This run uses the IHP SG13G2 PDK with a modified .lib file. The gates' delay, capacitance and power values were changed, so the results differ from those of the original IHP SG13G2. The other PDK files (.lef, .gds, wire RC) are unchanged.

--- src/rtl/hps_triple_sequencer_pkg.sv ---
// Shared types and default sizing for the HPS triple sequencer.
package hps_triple_sequencer_pkg;

    localparam int DEF_DATA_WIDTH      = 32;
    localparam int DEF_ADDR_WIDTH      = 10;
    localparam int DEF_NUM_BINS        = 1024;
    localparam int DEF_RAM_LATENCY     = 1;
    // Matches the depth of the downstream triple-product multiplier chain.
    localparam int DEF_PRODUCT_LATENCY = 16;

    typedef enum logic [1:0] {
        ST_IDLE  = 2'd0,
        ST_READ  = 2'd1,
        ST_DRAIN = 2'd2
    } seq_state_t;

    // Which member of the current triple is on rd_addr this cycle.
    typedef enum logic [1:0] {
        PH_K  = 2'd0,
        PH_2K = 2'd1,
        PH_3K = 2'd2
    } phase_t;

    // Largest fundamental whose third harmonic still lies inside the spectrum.
    function automatic int k_max(input int num_bins);
        return (num_bins - 1) / 3;
    endfunction

endpackage

--- src/rtl/hps_triple_sequencer_shift_reg.sv ---
// Fixed-depth register delay line with asynchronous clear.
module hps_triple_sequencer_shift_reg #(
    parameter int WIDTH = 1,
    parameter int DELAY = 1
) (
    input  logic             clock,
    input  logic             reset_n,
    input  logic [WIDTH-1:0] din,
    output logic [WIDTH-1:0] dout
);

    logic [DELAY-1:0][WIDTH-1:0] stages;

    // Shift one stage per clock; reset flushes every stage so nothing stale emerges.
    always_ff @(posedge clock or negedge reset_n) begin
        if (!reset_n) begin
            stages <= '0;
        end else begin
            stages[0] <= din;
            for (int i = 1; i < DELAY; i++) begin
                stages[i] <= stages[i-1];
            end
        end
    end

    assign dout = stages[DELAY-1];

endmodule

--- src/rtl/hps_triple_sequencer.sv ---
// Sweeps the magnitude RAM as (k, 2k, 3k) triples for the HPS multiplier and
// emits a product strobe/bin aligned with the multiplier output.
module hps_triple_sequencer
    import hps_triple_sequencer_pkg::*;
#(
    parameter int DATA_WIDTH      = DEF_DATA_WIDTH,
    parameter int ADDR_WIDTH      = DEF_ADDR_WIDTH,
    parameter int NUM_BINS        = DEF_NUM_BINS,
    parameter int RAM_LATENCY     = DEF_RAM_LATENCY,
    parameter int PRODUCT_LATENCY = DEF_PRODUCT_LATENCY
) (
    input  logic                  clock,
    input  logic                  reset_n,
    input  logic                  start,
    output logic                  busy,
    output logic                  done,
    output logic                  rd_en,
    output logic [ADDR_WIDTH-1:0] rd_addr,
    input  logic [DATA_WIDTH-1:0] rd_data,
    output logic [DATA_WIDTH-1:0] data_out,
    output logic                  data_valid,
    output logic                  triple_last,
    output logic                  prod_valid,
    output logic [ADDR_WIDTH-1:0] prod_bin
);

    localparam logic [ADDR_WIDTH-1:0] K_MAX = ADDR_WIDTH'(k_max(NUM_BINS));
    localparam logic [ADDR_WIDTH-1:0] K_ONE = ADDR_WIDTH'(1);

    seq_state_t            state, state_nxt;
    phase_t                phase, phase_nxt;
    logic [ADDR_WIDTH-1:0] k, k_nxt;
    logic [ADDR_WIDTH-1:0] addr, addr_nxt;

    logic [RAM_LATENCY:1]  vld_pipe;
    logic [ADDR_WIDTH-1:0] data_bin;

    // FSM, fundamental counter, phase counter and address register.
    always_ff @(posedge clock or negedge reset_n) begin
        if (!reset_n) begin
            state <= ST_IDLE;
            phase <= PH_K;
            k     <= K_ONE;
            addr  <= '0;
        end else begin
            state <= state_nxt;
            phase <= phase_nxt;
            k     <= k_nxt;
            addr  <= addr_nxt;
        end
    end

    // Next-state logic: 2k and 3k come from shift/add on the held address, no multiplier.
    always_comb begin
        state_nxt = state;
        phase_nxt = phase;
        k_nxt     = k;
        addr_nxt  = addr;
        done      = 1'b0;
        case (state)
            ST_IDLE: begin
                if (start) begin
                    state_nxt = ST_READ;
                    phase_nxt = PH_K;
                    k_nxt     = K_ONE;
                    addr_nxt  = K_ONE;
                end
            end
            ST_READ: begin
                case (phase)
                    PH_K: begin
                        phase_nxt = PH_2K;
                        addr_nxt  = k << 1;
                    end
                    PH_2K: begin
                        phase_nxt = PH_3K;
                        addr_nxt  = addr + k;
                    end
                    default: begin
                        phase_nxt = PH_K;
                        if (k == K_MAX) begin
                            state_nxt = ST_DRAIN;
                            addr_nxt  = '0;
                        end else begin
                            k_nxt    = k + K_ONE;
                            addr_nxt = k + K_ONE;
                        end
                    end
                endcase
            end
            ST_DRAIN: begin
                // Only the final triple's product carries bin K_MAX.
                if (prod_valid && (prod_bin == K_MAX)) begin
                    done      = 1'b1;
                    state_nxt = ST_IDLE;
                    k_nxt     = K_ONE;
                end
            end
            default: begin
                state_nxt = ST_IDLE;
            end
        endcase
    end

    assign rd_en   = (state == ST_READ);
    assign rd_addr = addr;
    assign busy    = (state != ST_IDLE);

    // Track when rd_data holds a requested word.
    always_ff @(posedge clock or negedge reset_n) begin
        if (!reset_n) begin
            vld_pipe <= '0;
        end else begin
            vld_pipe[1] <= rd_en;
            for (int i = 2; i <= RAM_LATENCY; i++) begin
                vld_pipe[i] <= vld_pipe[i-1];
            end
        end
    end

    // Register RAM data once; hold between valid words.
    always_ff @(posedge clock or negedge reset_n) begin
        if (!reset_n) begin
            data_out <= '0;
        end else if (vld_pipe[RAM_LATENCY]) begin
            data_out <= rd_data;
        end
    end

    // Align strobe, triple marker and fundamental with data_out.
    hps_triple_sequencer_shift_reg #(
        .WIDTH (ADDR_WIDTH + 2),
        .DELAY (RAM_LATENCY + 1)
    ) u_data_dly (
        .clock   (clock),
        .reset_n (reset_n),
        .din     ({rd_en, rd_en && (phase == PH_3K), k}),
        .dout    ({data_valid, triple_last, data_bin})
    );

    // Align triple completion with the multiplier's product output.
    hps_triple_sequencer_shift_reg #(
        .WIDTH (ADDR_WIDTH + 1),
        .DELAY (PRODUCT_LATENCY)
    ) u_prod_dly (
        .clock   (clock),
        .reset_n (reset_n),
        .din     ({triple_last, data_bin}),
        .dout    ({prod_valid, prod_bin})
    );

endmodule

--- config.mk ---
export PLATFORM = ihp-sg13g2
export DESIGN_NAME = hps_triple_sequencer
export DESIGN_NICKNAME = d
export VERILOG_FILES = /design/src/rtl/hps_triple_sequencer_pkg.sv /design/src/rtl/hps_triple_sequencer_shift_reg.sv /design/src/rtl/hps_triple_sequencer.sv
export SDC_FILE = /design/constraint.sdc
export NUM_CORES = 1
export LEC_CHECK = 0
export ABC_CLOCK_PERIOD_IN_PS = 1900
export BUFFER_PORTS_ARGS = -buffer_cell sg13g2_buf_4
export CORE_MARGIN = 25
export CORE_UTILIZATION = 39
export DETAILED_ROUTE_END_ITERATION = 10
export LIB_FILES = /design/modified/sg13g2_stdcell_typ_1p20V_25C.lib
export PLACE_DENSITY = 0.6
export RECOVER_POWER = 25
export SETUP_SLACK_MARGIN = 0.5
export SLEW_MARGIN = 20
export SYNTH_ARGS = -nofsm -noshare
export SYNTH_HDL_FRONTEND = slang
export SYNTH_SLANG_ARGS = --single-unit
--- constraint.sdc ---
create_clock -name clock -period 1.9 [get_ports clock]
set_input_delay 0.19 -clock clock [delete_from_list [all_inputs] [get_ports clock]]
set_output_delay 0.19 -clock clock [all_outputs]
set_load 0.01 [all_outputs]
--- ihp-sg13g2_excerpts/config.mk ---
# Some lines of ihp-sg13g2/config.mk
# A value set with ?= is a default, which the design's own settings replace.
export DONT_USE_CELLS += \
sg13g2_lgcp_1 \
sg13g2_sighold \
sg13g2_slgcp_1 \
sg13g2_dfrbp_2
export MIN_ROUTING_LAYER    ?= Metal2
export MAX_ROUTING_LAYER    ?= Metal5
--- ihp-sg13g2_excerpts/tech.lef ---
# Some lines of ihp-sg13g2/lef/sg13g2_tech.lef
LAYER Metal1
  TYPE ROUTING ;
  DIRECTION HORIZONTAL ;
  PITCH 0.42 ;
  WIDTH 0.16 ;
END Metal1
LAYER Metal2
  TYPE ROUTING ;
  DIRECTION VERTICAL ;
  PITCH 0.48 ;
  WIDTH 0.20 ;
END Metal2
LAYER Metal3
  TYPE ROUTING ;
  DIRECTION HORIZONTAL ;
  PITCH 0.42 ;
  WIDTH 0.20 ;
END Metal3
LAYER Metal4
  TYPE ROUTING ;
  DIRECTION VERTICAL ;
  PITCH 0.48 ;
  WIDTH 0.20 ;
END Metal4
LAYER Metal5
  TYPE ROUTING ;
  DIRECTION HORIZONTAL ;
  PITCH 0.42 ;
  WIDTH 0.20 ;
END Metal5
# Some lines of ihp-sg13g2/lef/sg13g2_stdcell.lef
SITE CoreSite
  CLASS CORE ;
  SIZE 0.48 BY 3.78 ;
END CoreSite
--- ihp-sg13g2_excerpts/setRC.tcl ---
# Some lines of ihp-sg13g2/setRC.tcl
# Resistance in kohm and capacitance in pF, per um of wire. Final timing uses extracted values instead.
set_layer_rc -layer Metal2 -resistance 2.53519E-03 -capacitance 1.69121E-04
set_layer_rc -layer Metal3 -resistance 1.54329E-03 -capacitance 1.82832E-04
set_layer_rc -layer Metal4 -resistance 6.31424E-04 -capacitance 1.66454E-04
set_layer_rc -layer Metal5 -resistance 6.84051E-04 -capacitance 8.57431E-05
set_wire_rc -signal -resistance 2.07259E-03 -capacitance 1.73072E-04
set_wire_rc -clock -resistance 2.48603E-03 -capacitance 1.44812E-04
--- ihp-sg13g2_excerpts/modified/cells.lib ---
/* modified .lib: these are not the original PDK's values */
/* An excerpt, not the whole library; the values are the modified ones that the flow read. It holds,
   for a selection of cell families, the type with the most total area after synthesis (run 1). It
   also covers part of the worst setup path after layout (run 1). Delay tables are given for some
   arcs of that path, cut to the rows and columns near its slews and loads. Where several tables fit
   an arc's edges, the slowest sets its delay; tables that set no delay on this path are left out.
   The other tables are samples, cut to their first index points. Other cells, attributes and tables
   are omitted. */
/* /design/modified/sg13g2_stdcell_typ_1p20V_25C.lib (modified) */
library (sg13g2_stdcell_typ_1p20V_25C) {
  delay_model : table_lookup;
  capacitive_load_unit (1,pf);
  leakage_power_unit : "1pW";
  time_unit : "1ns";
  voltage_unit : "1V";
  nom_voltage : 1.2;
  power_lut_template (POWER_7x7ds1) {
    variable_1 : input_transition_time;
    variable_2 : total_output_net_capacitance;
  }
  lu_table_template (TIMING_DELAY_7x7ds1) {
    variable_1 : input_net_transition;
    variable_2 : total_output_net_capacitance;
  }
  power_lut_template (passive_POWER_7x1ds1) {
    variable_1 : input_transition_time;
  }
  cell (sg13g2_a21o_1) {
    area : 12.7008;
    pin (X) {
      direction : "output";
      function : "((A1*A2)+B1)";
      timing () {
        related_pin : "A1";
        timing_sense : positive_unate;
        timing_type : combinational;
        when : "!B1";
        cell_rise (TIMING_DELAY_7x7ds1) {
          index_1 ("0.0966, 0.174, 0.3294");
          index_2 ("0.001, 0.0234, 0.039");
          values ( \
            "0.157468, 0.25307, 0.312459", \
            "0.19179, 0.288908, 0.348343", \
            "0.242345, 0.34131, 0.401011" \
          );
        }
      }
    }
    pin (A1) {
      direction : "input";
      capacitance : 0.0025817;
    }
    pin (A2) {
      direction : "input";
      capacitance : 0.00266697;
    }
    pin (B1) {
      direction : "input";
      capacitance : 0.00250005;
    }
  }
  cell (sg13g2_a22oi_1) {
    area : 10.8486;
    cell_leakage_power : 152.752;
    pin (Y) {
      direction : "output";
      function : "!((A1*A2)+(B1*B2))";
    }
    pin (A1) {
      direction : "input";
      capacitance : 0.00294843;
    }
    pin (A2) {
      direction : "input";
      capacitance : 0.00294091;
    }
    pin (B1) {
      direction : "input";
      capacitance : 0.00288598;
    }
    pin (B2) {
      direction : "input";
      capacitance : 0.00286462;
    }
  }
  cell (sg13g2_and2_1) {
    area : 9.072;
    cell_leakage_power : 172.013;
    pin (X) {
      direction : "output";
      function : "(A*B)";
    }
    pin (A) {
      direction : "input";
      capacitance : 0.00261884;
    }
    pin (B) {
      direction : "input";
      capacitance : 0.0026122;
    }
  }
  cell (sg13g2_and3_1) {
    area : 12.7008;
    pin (X) {
      direction : "output";
      function : "(A*B*C)";
      timing () {
        related_pin : "B";
        timing_sense : positive_unate;
        timing_type : combinational;
        cell_rise (TIMING_DELAY_7x7ds1) {
          index_1 ("0.174, 0.3294");
          index_2 ("0.001, 0.0234, 0.039");
          values ( \
            "0.239513, 0.361742, 0.431201", \
            "0.292847, 0.419962, 0.489264" \
          );
        }
      }
    }
    pin (A) {
      direction : "input";
      capacitance : 0.00261179;
    }
    pin (B) {
      direction : "input";
      capacitance : 0.00258984;
    }
    pin (C) {
      direction : "input";
      capacitance : 0.00259815;
    }
  }
  cell (sg13g2_buf_1) {
    area : 7.2576;
    cell_leakage_power : 140.103;
    pin (X) {
      direction : "output";
      function : "A";
    }
    pin (A) {
      direction : "input";
      capacitance : 0.00235393;
    }
  }
  cell (sg13g2_buf_2) {
    area : 9.072;
    pin (X) {
      direction : "output";
      function : "A";
      timing () {
        related_pin : "A";
        timing_sense : positive_unate;
        timing_type : combinational;
        cell_fall (TIMING_DELAY_7x7ds1) {
          index_1 ("0.0186, 0.0966, 0.174, 0.3294");
          index_2 ("0.001, 0.0468, 0.078");
          values ( \
            "0.0756991, 0.151984, 0.195555", \
            "0.120688, 0.198585, 0.242261", \
            "0.150266, 0.230525, 0.274391", \
            "0.191994, 0.278153, 0.321947" \
          );
        }
      }
    }
    pin (A) {
      direction : "input";
      capacitance : 0.00272403;
    }
  }
  cell (sg13g2_dfrbpq_1) {
    area : 48.9888;
    cell_leakage_power : 536.042;
    pin (Q) {
      direction : "output";
      function : "IQ";
    }
    pin (CLK) {
      direction : "input";
      capacitance : 0.00384986;
      internal_power () {
        rise_power (passive_POWER_7x1ds1) {
          index_1 ("0.0186, 0.0966, 0.174");
          values ( \
            "0.00916884, 0.00884821, 0.00887013" \
          );
        }
      }
    }
    pin (D) {
      direction : "input";
      capacitance : 0.00197327;
    }
    pin (RESET_B) {
      direction : "input";
      capacitance : 0.00707046;
    }
    ff (IQ,IQN) {
      clear : "RESET_B'";
      clocked_on : "CLK";
      next_state : "D";
    }
  }
  cell (sg13g2_dfrbpq_2) {
    area : 50.8032;
    pin (Q) {
      direction : "output";
      function : "IQ";
      timing () {
        related_pin : "CLK";
        timing_sense : non_unate;
        timing_type : rising_edge;
        cell_rise (TIMING_DELAY_7x7ds1) {
          index_1 ("0.0186, 0.0966");
          index_2 ("0.001, 0.0468, 0.078");
          values ( \
            "0.175853, 0.251207, 0.296944", \
            "0.215279, 0.290624, 0.336327" \
          );
        }
      }
    }
    pin (CLK) {
      direction : "input";
      capacitance : 0.00386289;
    }
    pin (D) {
      direction : "input";
      capacitance : 0.00197836;
    }
    pin (RESET_B) {
      direction : "input";
      capacitance : 0.0071317;
    }
    ff (IQ,IQN) {
      clear : "RESET_B'";
      clocked_on : "CLK";
      next_state : "D";
    }
  }
  cell (sg13g2_inv_1) {
    area : 5.4432;
    cell_leakage_power : 49.1425;
    pin (Y) {
      direction : "output";
      function : "!(A)";
      timing () {
        related_pin : "A";
        timing_sense : negative_unate;
        timing_type : combinational;
        cell_rise (TIMING_DELAY_7x7ds1) {
          index_1 ("0.0186, 0.0966");
          index_2 ("0.001, 0.0234, 0.039");
          values ( \
            "0.0226212, 0.0933866, 0.140951", \
            "0.0438167, 0.140117, 0.189576" \
          );
        }
      }
    }
    pin (A) {
      direction : "input";
      capacitance : 0.00395708;
    }
  }
  cell (sg13g2_mux2_1) {
    area : 18.144;
    cell_leakage_power : 192.144;
    pin (X) {
      direction : "output";
      function : "(!S*A0)+(S*A1)";
      timing () {
        related_pin : "A0";
        timing_sense : positive_unate;
        timing_type : combinational;
        cell_rise (TIMING_DELAY_7x7ds1) {
          index_1 ("0.0186, 0.0966, 0.174");
          index_2 ("0.001, 0.0234, 0.039");
          values ( \
            "0.117421, 0.222382, 0.288357", \
            "0.170204, 0.27566, 0.341778", \
            "0.206123, 0.312905, 0.379236" \
          );
        }
      }
      internal_power () {
        related_pin : "S";
        rise_power (POWER_7x7ds1) {
          index_1 ("0.0186, 0.0966");
          index_2 ("0.001, 0.0234");
          values ( \
            "0.00735218, 0.00766047", \
            "0.0072782, 0.00757085" \
          );
        }
      }
    }
    pin (A0) {
      direction : "input";
      capacitance : 0.00322544;
    }
    pin (A1) {
      direction : "input";
      capacitance : 0.00334615;
    }
    pin (S) {
      direction : "input";
      capacitance : 0.00585836;
    }
  }
  cell (sg13g2_nand2_1) {
    area : 7.2576;
    cell_leakage_power : 112.119;
    pin (Y) {
      direction : "output";
      function : "!(A*B)";
      timing () {
        related_pin : "A";
        timing_sense : negative_unate;
        timing_type : combinational;
        cell_rise (TIMING_DELAY_7x7ds1) {
          index_1 ("0.0186, 0.0966");
          index_2 ("0.001, 0.0234, 0.039");
          values ( \
            "0.0245354, 0.0938091, 0.140504", \
            "0.047202, 0.139874, 0.188234" \
          );
        }
      }
    }
    pin (A) {
      direction : "input";
      capacitance : 0.00360741;
    }
    pin (B) {
      direction : "input";
      capacitance : 0.00372265;
    }
  }
  cell (sg13g2_nor2_1) {
    area : 7.2576;
    cell_leakage_power : 116.922;
    pin (Y) {
      direction : "output";
      function : "!(A+B)";
    }
    pin (A) {
      direction : "input";
      capacitance : 0.0040441;
    }
    pin (B) {
      direction : "input";
      capacitance : 0.00388235;
    }
  }
  cell (sg13g2_nor2b_2) {
    area : 12.7008;
    pin (Y) {
      direction : "output";
      function : "!(A+!B_N)";
      timing () {
        related_pin : "B_N";
        timing_sense : positive_unate;
        timing_type : combinational;
        cell_rise (TIMING_DELAY_7x7ds1) {
          index_1 ("0.0186, 0.0966");
          index_2 ("0.001, 0.0468");
          values ( \
            "0.114694, 0.312414", \
            "0.170213, 0.368105" \
          );
        }
      }
    }
    pin (A) {
      direction : "input";
      capacitance : 0.00754329;
    }
    pin (B_N) {
      direction : "input";
      capacitance : 0.00356503;
    }
  }
  cell (sg13g2_o21ai_1) {
    area : 9.072;
    cell_leakage_power : 120.308;
    pin (Y) {
      direction : "output";
      function : "!((A1+A2)*B1)";
      timing () {
        related_pin : "A2";
        timing_sense : negative_unate;
        timing_type : combinational;
        cell_rise (TIMING_DELAY_7x7ds1) {
          index_1 ("0.0186, 0.0966");
          index_2 ("0.001, 0.0234, 0.039");
          values ( \
            "0.0637473, 0.235837, 0.352872", \
            "0.0958082, 0.274671, 0.39209" \
          );
        }
      }
      internal_power () {
        related_pin : "B1";
        rise_power (POWER_7x7ds1) {
          index_1 ("0.0186, 0.0966");
          index_2 ("0.001, 0.0234");
          values ( \
            "0.0012083, 0.00157471", \
            "0.00109887, 0.00140631" \
          );
        }
      }
    }
    pin (A1) {
      direction : "input";
      capacitance : 0.00313554;
    }
    pin (A2) {
      direction : "input";
      capacitance : 0.00310676;
    }
    pin (B1) {
      direction : "input";
      capacitance : 0.00298496;
    }
  }
  cell (sg13g2_or2_1) {
    area : 9.072;
    cell_leakage_power : 132.129;
    pin (X) {
      direction : "output";
      function : "(A+B)";
      timing () {
        related_pin : "A";
        timing_sense : positive_unate;
        timing_type : combinational;
        cell_rise (TIMING_DELAY_7x7ds1) {
          index_1 ("0.0186, 0.0966");
          index_2 ("0.001, 0.0234");
          values ( \
            "0.0648217, 0.140692", \
            "0.10756, 0.184032" \
          );
        }
      }
    }
    pin (A) {
      direction : "input";
      capacitance : 0.00306125;
    }
    pin (B) {
      direction : "input";
      capacitance : 0.00284843;
    }
  }
  cell (sg13g2_xnor2_1) {
    area : 14.5152;
    cell_leakage_power : 210.348;
    pin (Y) {
      direction : "output";
      function : "!(A^B)";
      timing () {
        related_pin : "B";
        timing_sense : non_unate;
        timing_type : combinational;
        cell_rise (TIMING_DELAY_7x7ds1) {
          index_1 ("0.0186, 0.0966");
          index_2 ("0.001, 0.0234");
          values ( \
            "0.0608106, 0.232471", \
            "0.0973164, 0.278928" \
          );
        }
      }
    }
    pin (A) {
      direction : "input";
      capacitance : 0.00668993;
    }
    pin (B) {
      direction : "input";
      capacitance : 0.00605509;
    }
  }
}
Results with the modified .lib:
The excerpt's cells in the synthesized netlist (run 1)
- instances and area (library cell ; number ; area of all instances (um^2)):
    dfrbpq_1 ; 256 ; 12541.1
    mux2_1 ; 35 ; 635.0
    o21ai_1 ; 41 ; 372.0
    nand2_1 ; 26 ; 188.7
    xnor2_1 ; 12 ; 174.2
    nor2_1 ; 22 ; 159.7
    buf_1 ; 20 ; 145.2
    a22oi_1 ; 11 ; 119.3
    a21o_1 ; 9 ; 114.3
    inv_1 ; 19 ; 103.4
    and2_1 ; 6 ; 54.4
    and3_1 ; 4 ; 50.8
    or2_1 ; 4 ; 36.3
    buf_2 ; 1 ; 9.1
    other types (22) ; 73 ; 905.4
    total ; 539 ; 15608.9

Cell delays on the worst setup path of the routed design (run 1)
Extracted parasitics: loads include the wires, and delays are computed at the effective capacitance, not at the whole load.
- path kind: register to register
- clock arrival at the launching flip-flop: 0.3799 ns
- arcs (library cell ; arc ; edge in and out ; input wire delay (ns) ; input transition (ns) ; fanout ; load capacitance (pF) ; arc delay (ns)):
    dfrbpq_2 ; CLK -> Q ; rise -> rise ; 0.0000 ; 0.0343 ; 2 ; 0.0137 ; 0.2046
    nor2b_2 ; B_N -> Y ; rise -> rise ; 0.0002 ; 0.0432 ; 2 ; 0.0101 ; 0.1714
    a221oi_1 ; B1 -> Y ; rise -> fall ; 0.0001 ; 0.0882 ; 1 ; 0.0065 ; 0.1341
    buf_2 ; A -> X ; fall -> fall ; 0.0001 ; 0.1195 ; 3 ; 0.0192 ; 0.1606
    o21ai_1 ; A2 -> Y ; fall -> rise ; 0.0004 ; 0.0543 ; 4 ; 0.0195 ; 0.2227
    and3_1 ; B -> X ; rise -> rise ; 0.0003 ; 0.2421 ; 3 ; 0.0152 ; 0.3414
    buf_1 ; A -> X ; rise -> rise ; 0.0002 ; 0.1277 ; 1 ; 0.0073 ; 0.1365
    xnor2_1 ; B -> Y ; rise -> rise ; 0.0001 ; 0.0521 ; 2 ; 0.0106 ; 0.1519
    a21o_1 ; A1 -> X ; rise -> rise ; 0.0001 ; 0.1668 ; 1 ; 0.0051 ; 0.2064
    a22oi_1 ; B2 -> Y ; rise -> fall ; 0.0001 ; 0.0526 ; 1 ; 0.0047 ; 0.0840
- data arrival time: 2.1952 ns
- required time: 2.1326 ns
- setup slack: -0.0626 ns

Results with the modified .lib:
==> results of run 1 <==
-- where the power goes --
part	switching (mW)	internal, mW
Combinational	1.16	0.852
Clock	1.67	2.59
Sequential	0.377	8.10
-- metal layers --
metal	wire [µm]	part of all wire (%)	global-route usage, %	up-vias
Metal5	0	0	0	-
Metal4	278	1.3	0.01393	0
Metal3	10180	47	7.863	61
Metal2	11410	52	11.05	2196
Metal1	-	-	-	2491
-- cell families after synthesis --
kind of cell	synth area share, %
flip-flops	80.35
AND/OR/NAND/NOR	5.847
AO/OA/AOI/OAI	5.193
buffers and inverters	2.964
multiplexers	4.068
XOR/XNOR	1.581
-- state kept, by name, indices dropped and copies added (netlist names) --
register           cells
u_prod_dly.stages    165
data_out              32
u_data_dly.dout       12
u_data_dly.stages     11
u_prod_dly.dout       11
k                     10
rd_addr               10
phase                  2
state                  2
vld_pipe               1
-- worst register-to-register path: stages, from the launching register on --
cell,delay [ns]
sg13g2_dfrbpq_2,0.20
sg13g2_nor2b_2,0.17
sg13g2_a221oi_1,0.13
sg13g2_buf_2,0.16
sg13g2_o21ai_1,0.22
sg13g2_and3_1,0.34
sg13g2_buf_1,0.14
sg13g2_xnor2_1,0.15
sg13g2_a21o_1,0.21
sg13g2_a22oi_1,0.08
-- metrics by stage --
stage               hold slack [ns]  total power [mW]   TNS (ns)
floorplan                    0.1950             9.621  -0.008398
global placement             0.1951             10.34          0
detailed placement           0.1956             10.42   -0.05955
CTS                         0.04811             14.81   -0.09112
global route                0.03272             15.32    -0.4893
finish                      0.07598             14.75   -0.08924
-- cells in the final DEF (no fill, tap or decap), types with 3 or more instances in the layout --
master and instances:
sg13g2_mux2_1 35, sg13g2_nor2_1 19, sg13g2_a21oi_1 10, sg13g2_dfrbpq_2 7, sg13g2_nor2_2 5, sg13g2_and3_1 4, sg13g2_nand2_1 24, sg13g2_xnor2_1 12
sg13g2_dfrbpq_1 249, sg13g2_nand3b_1 3, sg13g2_xor2_1 5, sg13g2_nand4_1 9, sg13g2_buf_2 26, sg13g2_a21oi_2 4, sg13g2_a221oi_1 5, sg13g2_buf_8 14
sg13g2_and2_1 5, sg13g2_o21ai_1 41, sg13g2_nand2b_1 3, sg13g2_nor3_1 5, sg13g2_buf_4 96, sg13g2_nor3_2 3, sg13g2_nand3_1 6, sg13g2_a22oi_1 11
sg13g2_or2_1 4, sg13g2_a21o_1 9, sg13g2_buf_1 87, sg13g2_buf_16 32, sg13g2_inv_1 19
-- path summary, 6_finish.rpt --
kind                                        start                endpoint  slack [ns]  cells past startpoint
setup / recovery                       rd_addr[0]              rd_addr[6]       -0.06                      9
hold / removal                        rd_data[24]            data_out[24]        0.08                      2
setup reg to reg                       rd_addr[0]              rd_addr[6]       -0.06                      9
hold reg to reg            u_prod_dly.stages[116]  u_prod_dly.stages[127]        0.20                      0
max in group asynchronous                 reset_n  u_prod_dly.stages[144]        0.79                      4
min in group asynchronous                 reset_n                state[0]        0.27                      1
-- cell type report --
class	instances	area (µm²)	share of cell area (%)
clock buffer	41	1664	8.585
inverter	20	110.7	0.5711
multi-input combinational	233	2674	13.80
sequential	256	12550	64.77
timing repair buffer	214	2379	12.27
-- timing repair --
action                                  CTS  global route
endpoints found under the setup margin   26            25
pin swaps                                16            18
gates resized for setup                  20            15
setup buffers                            13             6
hold buffers                              0             0
==> flow_summary_export.csv, run 1 <==
group,metric,value,unit
routing,ant_nets,0,
cells_and_area,final_util,49.50,%
global_routing,grt_pass1_vias,5145,
pwr,max-vdd-ir-drop,9514,µV
clock_tree,cts_inserted_buffers,41,
synth,synth_register_bits,256,
run,maxCapViolations,0,
sta,setup_violations,3,
synth,synth_top_cell_area_share,80.35,%
floorplan,dieWidth,250.1,µm
synth,synth_sequential_area_ratio,80.35,%
routing,drt_wl_total,21870,µm
sta,skew,0.007926,ns
synth,yosysWarningCount,1,
clock_tree,max-clock-path-buffers,3,
synth,synth_commonest_cells,"sg13g2_dfrbpq_1, sg13g2_o21ai_1, sg13g2_mux2_1",
placement,dp_worst_setup_slack,-0.02918,ns
global_routing,initial_antenna_violation_count,0,
sta,hold_violations,0,
synth,post-synth-top-count-cell,"sg13g2_dfrbpq_1",
routing,detailedRoute.firstPassIterationCount,4,
synth,synthesis.nets,574,
sta,post-route-worst-setup-slack,-0.06255,ns
status,run_status,"finished, violations left",
critical_path,critical_path_arrival,2.20,ns
synth,netlist_area,0.01561,mm²
critical_path,critPathMaxFanout,4,
sta,max_clock_freq,509.5,MHz
synth,netlist.top_cell.by_area,"sg13g2_dfrbpq_1",
placement,placed_cells_incl_taps,704,
sta,unrepaired_setup_endpoints_after_global_routing,"true",
sta,relSlewSlack,85.84,%
floorplan,fp.coreArea,0.03915,mm²
floorplan,fp.dieH,250.1,µm
critical_path,criticalPathCategory,"flip-flop to flip-flop",
cells_and_area,diodes,0,
routing,vias,4748,
routing,drt_drc_violations_left,0,
critical_path,timing.critical_path.buf_inv,2,
critical_path,cp-start-kind,"flip-flop",
placement,detailedPlacementHpwl,16000,µm
floorplan,num_tap_cells,0,
clock_tree,clk_pin_slew,0.03,ns
critical_path,timing.critical_path.cells,"nor2b_2 -> a221oi_1 -> buf_2 -> o21ai_1 -> and3_1 -> buf_1 -> xnor2_1 -> a21o_1 -> a22oi_1",
global_routing,groute.usage.overall,4.655,%
sta,period_needed,1.963,ns
pwr,pwr_per_cell_area,760.8,mW/mm²
synth,yosysUniqueCellTypes,36,
synth,post_synth_inst_count,539,
critical_path,worst_setup_path_end_kind,"flip-flop",
global_routing,pin_count_of_the_biggest_net_entering_global_routing,9,
critical_path,cp.required,2.13,ns
clock_tree,worstSkewPairLatency,0.38,ns
floorplan,rows,52,
critical_path,crit_slowest_cell,"sg13g2_and3_1",
sta,fin_crit_sh,103.3,%
clock_tree,htreeDepth,3,
placement,numPortBuffers,92,
cells_and_area,final_cell_count_no_fill,764,
global_routing,grt_overflow_total,0,
synth,syn-mean-instance-area,28.96,µm²
clock_tree,clock_sinks,256,
status,failed_checks,"negative setup slack",
cells_and_area,layout-drive-gt1-share,25.79,%
sta,slew_violations,0,
synth,synthTopCellsByArea,"sg13g2_dfrbpq_1, sg13g2_mux2_1, sg13g2_o21ai_1",
routing,avgRoutedWirePerCell,28.63,µm
floorplan,die_area,0.06253,mm²
cells_and_area,post_layout_nets,801,
global_routing,global_route_wire_length_before_repair,34460,µm
floorplan,ios,93,
routing,avgViaCountPerCell,6.215,
clock_tree,clockRootBuffer,"sg13g2_buf_8",
cells_and_area,number_of_fillers_in_the_final_layout,2016,
synth,synth_ff_type,"sg13g2_dfrbpq_1",
sta,worst_slew_pin_slew,0.3551,ns
pwr,static-leakage-power,1808,nW
floorplan,floorplan.initialDensity,39.87,%
routing,drt_first_iter_violations,175,
worst_hold_path,min_path_type,"input pin to flip-flop",
placement,placedInstanceArea,0.01745,mm²
cells_and_area,finish.instance_area,0.01938,mm²
cells_and_area,area.growth.synth_to_final,24.17,%
placement,globalplace.congestion,0.5617,
clock_tree,cts_tree,"built",
sta,fanout_violations,0,
critical_path,path_delay_family,"compound AO/OA/AOI/OAI gates",
critical_path,cp_slowest_stage_delay,0.34,ns
Note: power is estimated with default switching activity, not from simulation.
==> inputs of run 2 (changes only) <==
Settings changed: CORE_MARGIN 25 to 30.
Results with the modified .lib:
==> run 2 against run 1 <==
Against the previous run:
- the run still ends with negative setup slack unresolved
- non-clock buffer count increased by 16
- highest routed layer unchanged
- cell area increased by 0.55%
- maximum frequency increased by 3.2%
==> flow_summary_export.csv, run 2 (synthesized netlist as in run 1, its figures left out) <==
group,metric,value,unit
pwr,max-vdd-ir-drop,11130,µV
cells_and_area,area.growth.synth_to_final,24.85,%
clock_tree,cts_inserted_buffers,41,
routing,route.metal4.wl,468,µm
global_routing,initial_antenna_violation_count,0,
run,maxCapViolations,0,
floorplan,fp.dieH,260.1,µm
critical_path,crit_slowest_cell,"sg13g2_and3_1",
critical_path,timing.critical_path.buf_inv,2,
global_routing,grt_overflow_total,0,
global_routing,global_route_wire_length_before_repair,35300,µm
sta,max_clock_freq,525.7,MHz
sta,post-route-worst-setup-slack,-0.002324,ns
critical_path,criticalPathCategory,"flip-flop to flip-flop",
cells_and_area,max_flop_register,"u_prod_dly.stages",
clock_tree,cts_tree,"built",
floorplan,die_area,0.06763,mm²
routing,vias,4828,
sta,unrepaired_setup_endpoints_after_global_routing,"true",
cells_and_area,diodes,0,
routing,drt_wl_total,22740,µm
clock_tree,worstSkewPairLatency,0.38,ns
critical_path,timing.critical_path.mode_cell,"sg13g2_buf_2",
critical_path,path_delay_family,"compound AO/OA/AOI/OAI gates",
floorplan,ios,93,
global_routing,groute.usage.overall,4.345,%
floorplan,rows,52,
cells_and_area,largest_register_ffs,165,
sta,hold_slack,0.08079,ns
critical_path,critPathMaxFanout,4,
floorplan,dieWidth,260.1,µm
routing,avgRoutedWirePerCell,29.15,µm
critical_path,cp_slowest_stage_delay,0.34,ns
critical_path,cp.required,2.14,ns
clock_tree,post_cts_hold_buffer_count,0,
status,run_status,"finished, violations left",
status,failed_checks,"negative setup slack",
routing,drt_drc_violations_left,0,
cells_and_area,combined_area_of_the_multi_input_logic_cells,0.002678,mm²
critical_path,cp-start-kind,"flip-flop",
routing,avgViaCountPerCell,6.190,
critical_path,critical_path_arrival,2.14,ns
routing,wl_metal2,11960,µm
routing,detailedRoute.firstPassIterationCount,4,
pwr,pwr_per_cell_area,757.7,mW/mm²
worst_hold_path,min_path_type,"input pin to flip-flop",
cells_and_area,number_of_fillers_in_the_final_layout,2026,
sta,setup_violations,1,
placement,numPortBuffers,92,
sta,period_needed,1.902,ns
floorplan,fp.coreArea,0.03925,mm²
sta,fanout_violations,0,
clock_tree,htreeDepth,3,
sta,totalNegativeSetupSlack,-0.002324,ns
placement,globalplace.congestion,0.5589,
cells_and_area,mostFrequentLayoutCells,"sg13g2_dfrbpq_1, sg13g2_buf_1, sg13g2_buf_4, sg13g2_o21ai_1, sg13g2_mux2_1",
clock_tree,clockRootBuffer,"sg13g2_buf_8",
floorplan,floorplan.initialDensity,39.77,%
critical_path,crit-reg2reg-launch,"rd_addr[0]",
pwr,power.total,14.77,mW
cells_and_area,layout.cells.most_common,"sg13g2_dfrbpq_1",
sta,hold_violations,0,
global_routing,pin_count_of_the_biggest_net_entering_global_routing,9,
clock_tree,max-clock-path-buffers,3,
cells_and_area,post_layout_nets,817,
clock_tree,clock_sinks,256,
routing,drt_first_iter_violations,227,
worst_hold_path,hold_path.startpoint,"rd_data[0]",
floorplan,num_tap_cells,0,
sta,slew_violations,0,
critical_path,worst_setup_path_end_kind,"flip-flop",
cells_and_area,final-seq-area,0.01255,mm²
cells_and_area,layout-drive-gt1-share,25.26,%
sta,worst_slew_pin_slew,0.4298,ns
critical_path,crit_path_start,"rd_addr[0]",
critical_path,timing.critical_path.cells,"nor2b_2 -> a221oi_1 -> buf_2 -> o21ai_1 -> and3_1 -> buf_2 -> xnor2_1 -> a21o_1 -> a22oi_1",
sta,skew,0.01009,ns
routing,metal3RoutedLength,10320,µm
placement,placedInstanceArea,0.01745,mm²
sta,relSlewSlack,82.86,%
placement,detailedPlacementHpwl,16410,µm
pwr,static-leakage-power,1806,nW
routing,ant_nets,0,
cells_and_area,finish.instance_area,0.01949,mm²
clock_tree,clk_pin_slew,0.03,ns
sta,fin_crit_sh,100.1,%
placement,dp_worst_setup_slack,-0.02532,ns
global_routing,grt_pass1_vias,5113,
-- run 2: changes by cell type in the layout (fill, tap and decap cells not counted), sizes merged --
cell  before  now
buf      255  271
-- run 2: layer usage --
metal | share of wire [%] | GRT usage [%] | up-vias
Metal3 | 45 | 7.110 | 91
Metal2 | 53 | 10.61 | 2210
Metal1 | - | - | 2527
Metal5 | 0 | 0 | -
Metal4 | 2.1 | 0.006280 | 0
-- run 2: worst reg2reg max path, stage delays in order, from the launching register on --
cell and delay, ns:
sg13g2_dfrbpq_2 0.20, sg13g2_nor2b_2 0.16, sg13g2_a221oi_1 0.14, sg13g2_buf_2 0.15, sg13g2_o21ai_1 0.21, sg13g2_and3_1 0.34, sg13g2_buf_2 0.14, sg13g2_xnor2_1 0.15
sg13g2_a21o_1 0.20, sg13g2_a22oi_1 0.08
-- run 2: worst paths after layout --
| kind | endpoint | slack (ns) | cells past startpoint |
|---|---|---|---|
| worst max register to register | rd_addr[6] | -0.002 | 9 |
| worst max-delay path | rd_addr[6] | -0.002 | 9 |
| max in group asynchronous | u_prod_dly.dout[5] | 0.74 | 4 |
| worst min-delay path | data_out[0] | 0.08 | 2 |
| min in group asynchronous | u_data_dly.stages[8] | 0.47 | 2 |
| worst min register to register | u_prod_dly.stages[75] | 0.20 | 0 |
-- run 2: layout make-up --
type / instances / share of cell area (%)
clock buffer: 41 / 8.537
timing repair buffer: 230 / 12.73
multi-input combinational: 233 / 13.74
inverter: 20 / 0.5865
sequential: 256 / 64.41
-- run 2: stage by stage --
stage          std cells  util (%)
4_1_cts              767     49.22
3_3_place_gp         709     44.46
6_report             780     49.65
5_1_grt              780     49.65
2_1_floorplan        539         -
3_5_place_dp         709     44.46
-- run 2: repair_timing --
action / in CTS / in global routing
setup endpoints to repair: 25 / 26
setup buffers: 17 / 13
resized for setup: 22 / 24
pin swaps: 20 / 21
-- run 2: power breakdown --
group	internal (mW)	switching [mW]
combinational	0.862	1.18
clock	2.59	1.66
sequential	8.10	0.379
==> inputs of run 3 (changes only) <==
Settings changed: CORE_UTILIZATION 39 to 50, PLACE_DENSITY 0.6 to 0.74.
Results with the modified .lib:
==> run 3 against run 2 <==
Against the previous run:
- the flow still finishes with violations (negative setup slack)
- non-clock buffer count is 1 higher
- routed wire length rose by 4.3%
- first-iteration DRC count is 2.6% lower
- clock power is essentially flat
- sequential cell count is the same
- maximum frequency fell by 1.0%
- power increased by 0.71%
- combinational power up 3%
==> flow_summary_export.csv, run 3 (synthesized netlist as in run 1, its figures left out) <==
group,metric,value,unit
routing,vias,4925,
routing,drt_drc_violations_left,0,
sta,hold_violations,0,
floorplan,num_tap_cells,0,
routing,wl_metal2,12710,µm
clock_tree,post_cts_hold_buffer_count,0,
pwr,static-leakage-power,1107,nW
clock_tree,clk_pin_slew,0.03,ns
clock_tree,clock_sinks,256,
cells_and_area,diodes,0,
pwr,net_switching_fraction_of_the_power,22.06,%
routing,drt_first_iter_violations,221,
placement,detailedPlacementHpwl,16870,µm
critical_path,worst_setup_path_end_kind,"flip-flop",
worst_hold_path,min_path_type,"input pin to flip-flop",
pwr,p_switching,3.280,mW
global_routing,groute.usage.overall,5.555,%
global_routing,grt_overflow_total,0,
sta,slew_violations,0,
cells_and_area,post_layout_nets,818,
routing,metal3RoutedLength,10340,µm
routing,avgViaCountPerCell,6.306,
sta,fin_crit_sh,101.1,%
global_routing,global_route_wire_length_before_repair,36660,µm
cells_and_area,layout-drive-gt1-share,25.48,%
routing,route.metal4.wl,683,µm
pwr,pwr_per_cell_area,763.8,mW/mm²
pwr,sequentialPowerShare,57.3,%
global_routing,initial_antenna_violation_count,0,
floorplan,dieWidth,236.7,µm
pwr,pwr-share-comb,14.2,%
placement,globalplace.congestion,0.5728,
sta,totalNegativeSetupSlack,-0.06172,ns
pwr,max-vdd-ir-drop,6742,µV
status,run_status,"finished, violations left",
critical_path,cp-start-kind,"flip-flop",
floorplan,fp.coreArea,0.03063,mm²
cells_and_area,max_flop_register,"u_prod_dly.stages",
cells_and_area,largest_register_ffs,165,
status,failed_checks,"negative setup slack",
critical_path,cp.required,2.12,ns
sta,hold_slack,0.08670,ns
clock_tree,clockRootBuffer,"sg13g2_buf_8",
sta,fanout_violations,0,
run,maxCapViolations,0,
global_routing,grt_pass1_vias,5062,
pwr,power_report.internal_total,11.59,mW
floorplan,floorplan.initialDensity,50.96,%
global_routing,pin_count_of_the_biggest_net_entering_global_routing,9,
clock_tree,worstSkewPairLatency,0.37,ns
critical_path,critical_path_arrival,2.14,ns
sta,unrepaired_setup_endpoints_after_global_routing,"true",
floorplan,fp.dieH,236.7,µm
floorplan,die_area,0.05602,mm²
floorplan,rows,46,
sta,setup_violations,5,
critical_path,criticalPathCategory,"flip-flop to flip-flop",
sta,worst_slew_pin_slew,0.3881,ns
pwr,p_clk_share,28.5,%
cells_and_area,mostFrequentLayoutCells,"sg13g2_dfrbpq_1, sg13g2_buf_1, sg13g2_buf_4, sg13g2_o21ai_1, sg13g2_mux2_1",
routing,drt_wl_total,23730,µm
cells_and_area,layout.cells.most_common,"sg13g2_dfrbpq_1",
sta,skew,0.01462,ns
sta,max_clock_freq,520.4,MHz
clock_tree,cts_inserted_buffers,41,
clock_tree,cts_tree,"built",
sta,post-route-worst-setup-slack,-0.02176,ns
sta,relSlewSlack,84.52,%
floorplan,ios,93,
cells_and_area,area.growth.synth_to_final,24.74,%
routing,ant_nets,0,
routing,avgRoutedWirePerCell,30.38,µm
clock_tree,htreeDepth,3,
clock_tree,max-clock-path-buffers,3,
sta,period_needed,1.922,ns
placement,numPortBuffers,92,
critical_path,critPathMaxFanout,8,
routing,detailedRoute.firstPassIterationCount,4,
==> run 3: cell count changes in the layout (fill, tap and decap cells not counted), sizes merged <==
| cell | change |
|---|---|
| buf | +1 |
==> run 3: worst paths after layout <==
kind	from	end	slack, ns	depth (start not counted)
worst max-delay path	k[0]	k[6]	-0.02	12
worst min register to register	u_prod_dly.stages[29]	u_prod_dly.stages[40]	0.20	0
min in group asynchronous	reset_n	u_prod_dly.stages[36]	0.49	2
worst max register to register	k[0]	k[6]	-0.02	12
worst min-delay path	rd_data[11]	data_out[11]	0.09	2
max in group asynchronous	reset_n	u_data_dly.dout[11]	0.72	4
==> run 3: critical path: stages, from the launching register on <==
cell	delay [ns]
sg13g2_dfrbpq_2	0.20
sg13g2_nand3b_1	0.15
sg13g2_buf_2	0.15
sg13g2_nor4_2	0.26
sg13g2_buf_1	0.15
sg13g2_buf_1	0.09
sg13g2_buf_2	0.10
sg13g2_nor3_2	0.08
sg13g2_buf_1	0.12
sg13g2_a21oi_2	0.15
sg13g2_buf_8	0.16
sg13g2_a21oi_2	0.04
sg13g2_o21ai_1	0.11
==> run 3: through the flow <==
step / power, mW / worst slack [ns] / util, % / std cells / area, µm²
detailed placement: 10.43 / -0.04376 / 56.73 / 699 / 17380
global route: 15.44 / -0.1687 / 63.56 / 781 / 19470
floorplan: 9.621 / -0.008398 / - / 539 / 15630
CTS: 14.85 / 0.03674 / 63.00 / 763 / 19300
finish: 14.87 / -0.02176 / 63.56 / 781 / 19470
global placement: 10.29 / 0.04085 / 56.73 / 699 / 17380
==> run 3: final cells by class <==
| cell class | count | area, µm² |
|---|---|---|
| fillers | 1305 | 11160 |
| inverters | 20 | 110.7 |
| repair buffers | 231 | 2448 |
| flip-flops and latches | 256 | 12560 |
| multi-input cells | 233 | 2693 |
| clock buffers | 41 | 1664 |
==> run 3: repair_timing <==
item | in CTS | in global routing
endpoints found under the setup margin | 24 | 26
gates resized for setup | 24 | 19
gates cloned | 0 | 0
pin swaps | 20 | 17
setup buffers | 23 | 18
==> run 3: power by group through the flow <==
stage / Sequential (mW) / Clock, mW / Combinational (mW)
after floorplan: 8.42 / 0 / 1.20
after global placement: 8.51 / 0 / 1.78
after detailed placement: 8.57 / 0 / 1.86
after CTS: 8.55 / 4.30 / 2.00
after global routing: 8.66 / 4.47 / 2.31
final: 8.52 / 4.23 / 2.11
==> run 3: metal layers <==
metal   track usage, %  up-vias  share of wire (%)
Metal4               0        0                2.9
Metal1               -     2531                  -
Metal3           8.493      160                 44
Metal5               0        -                  0
Metal2           14.35     2234                 54
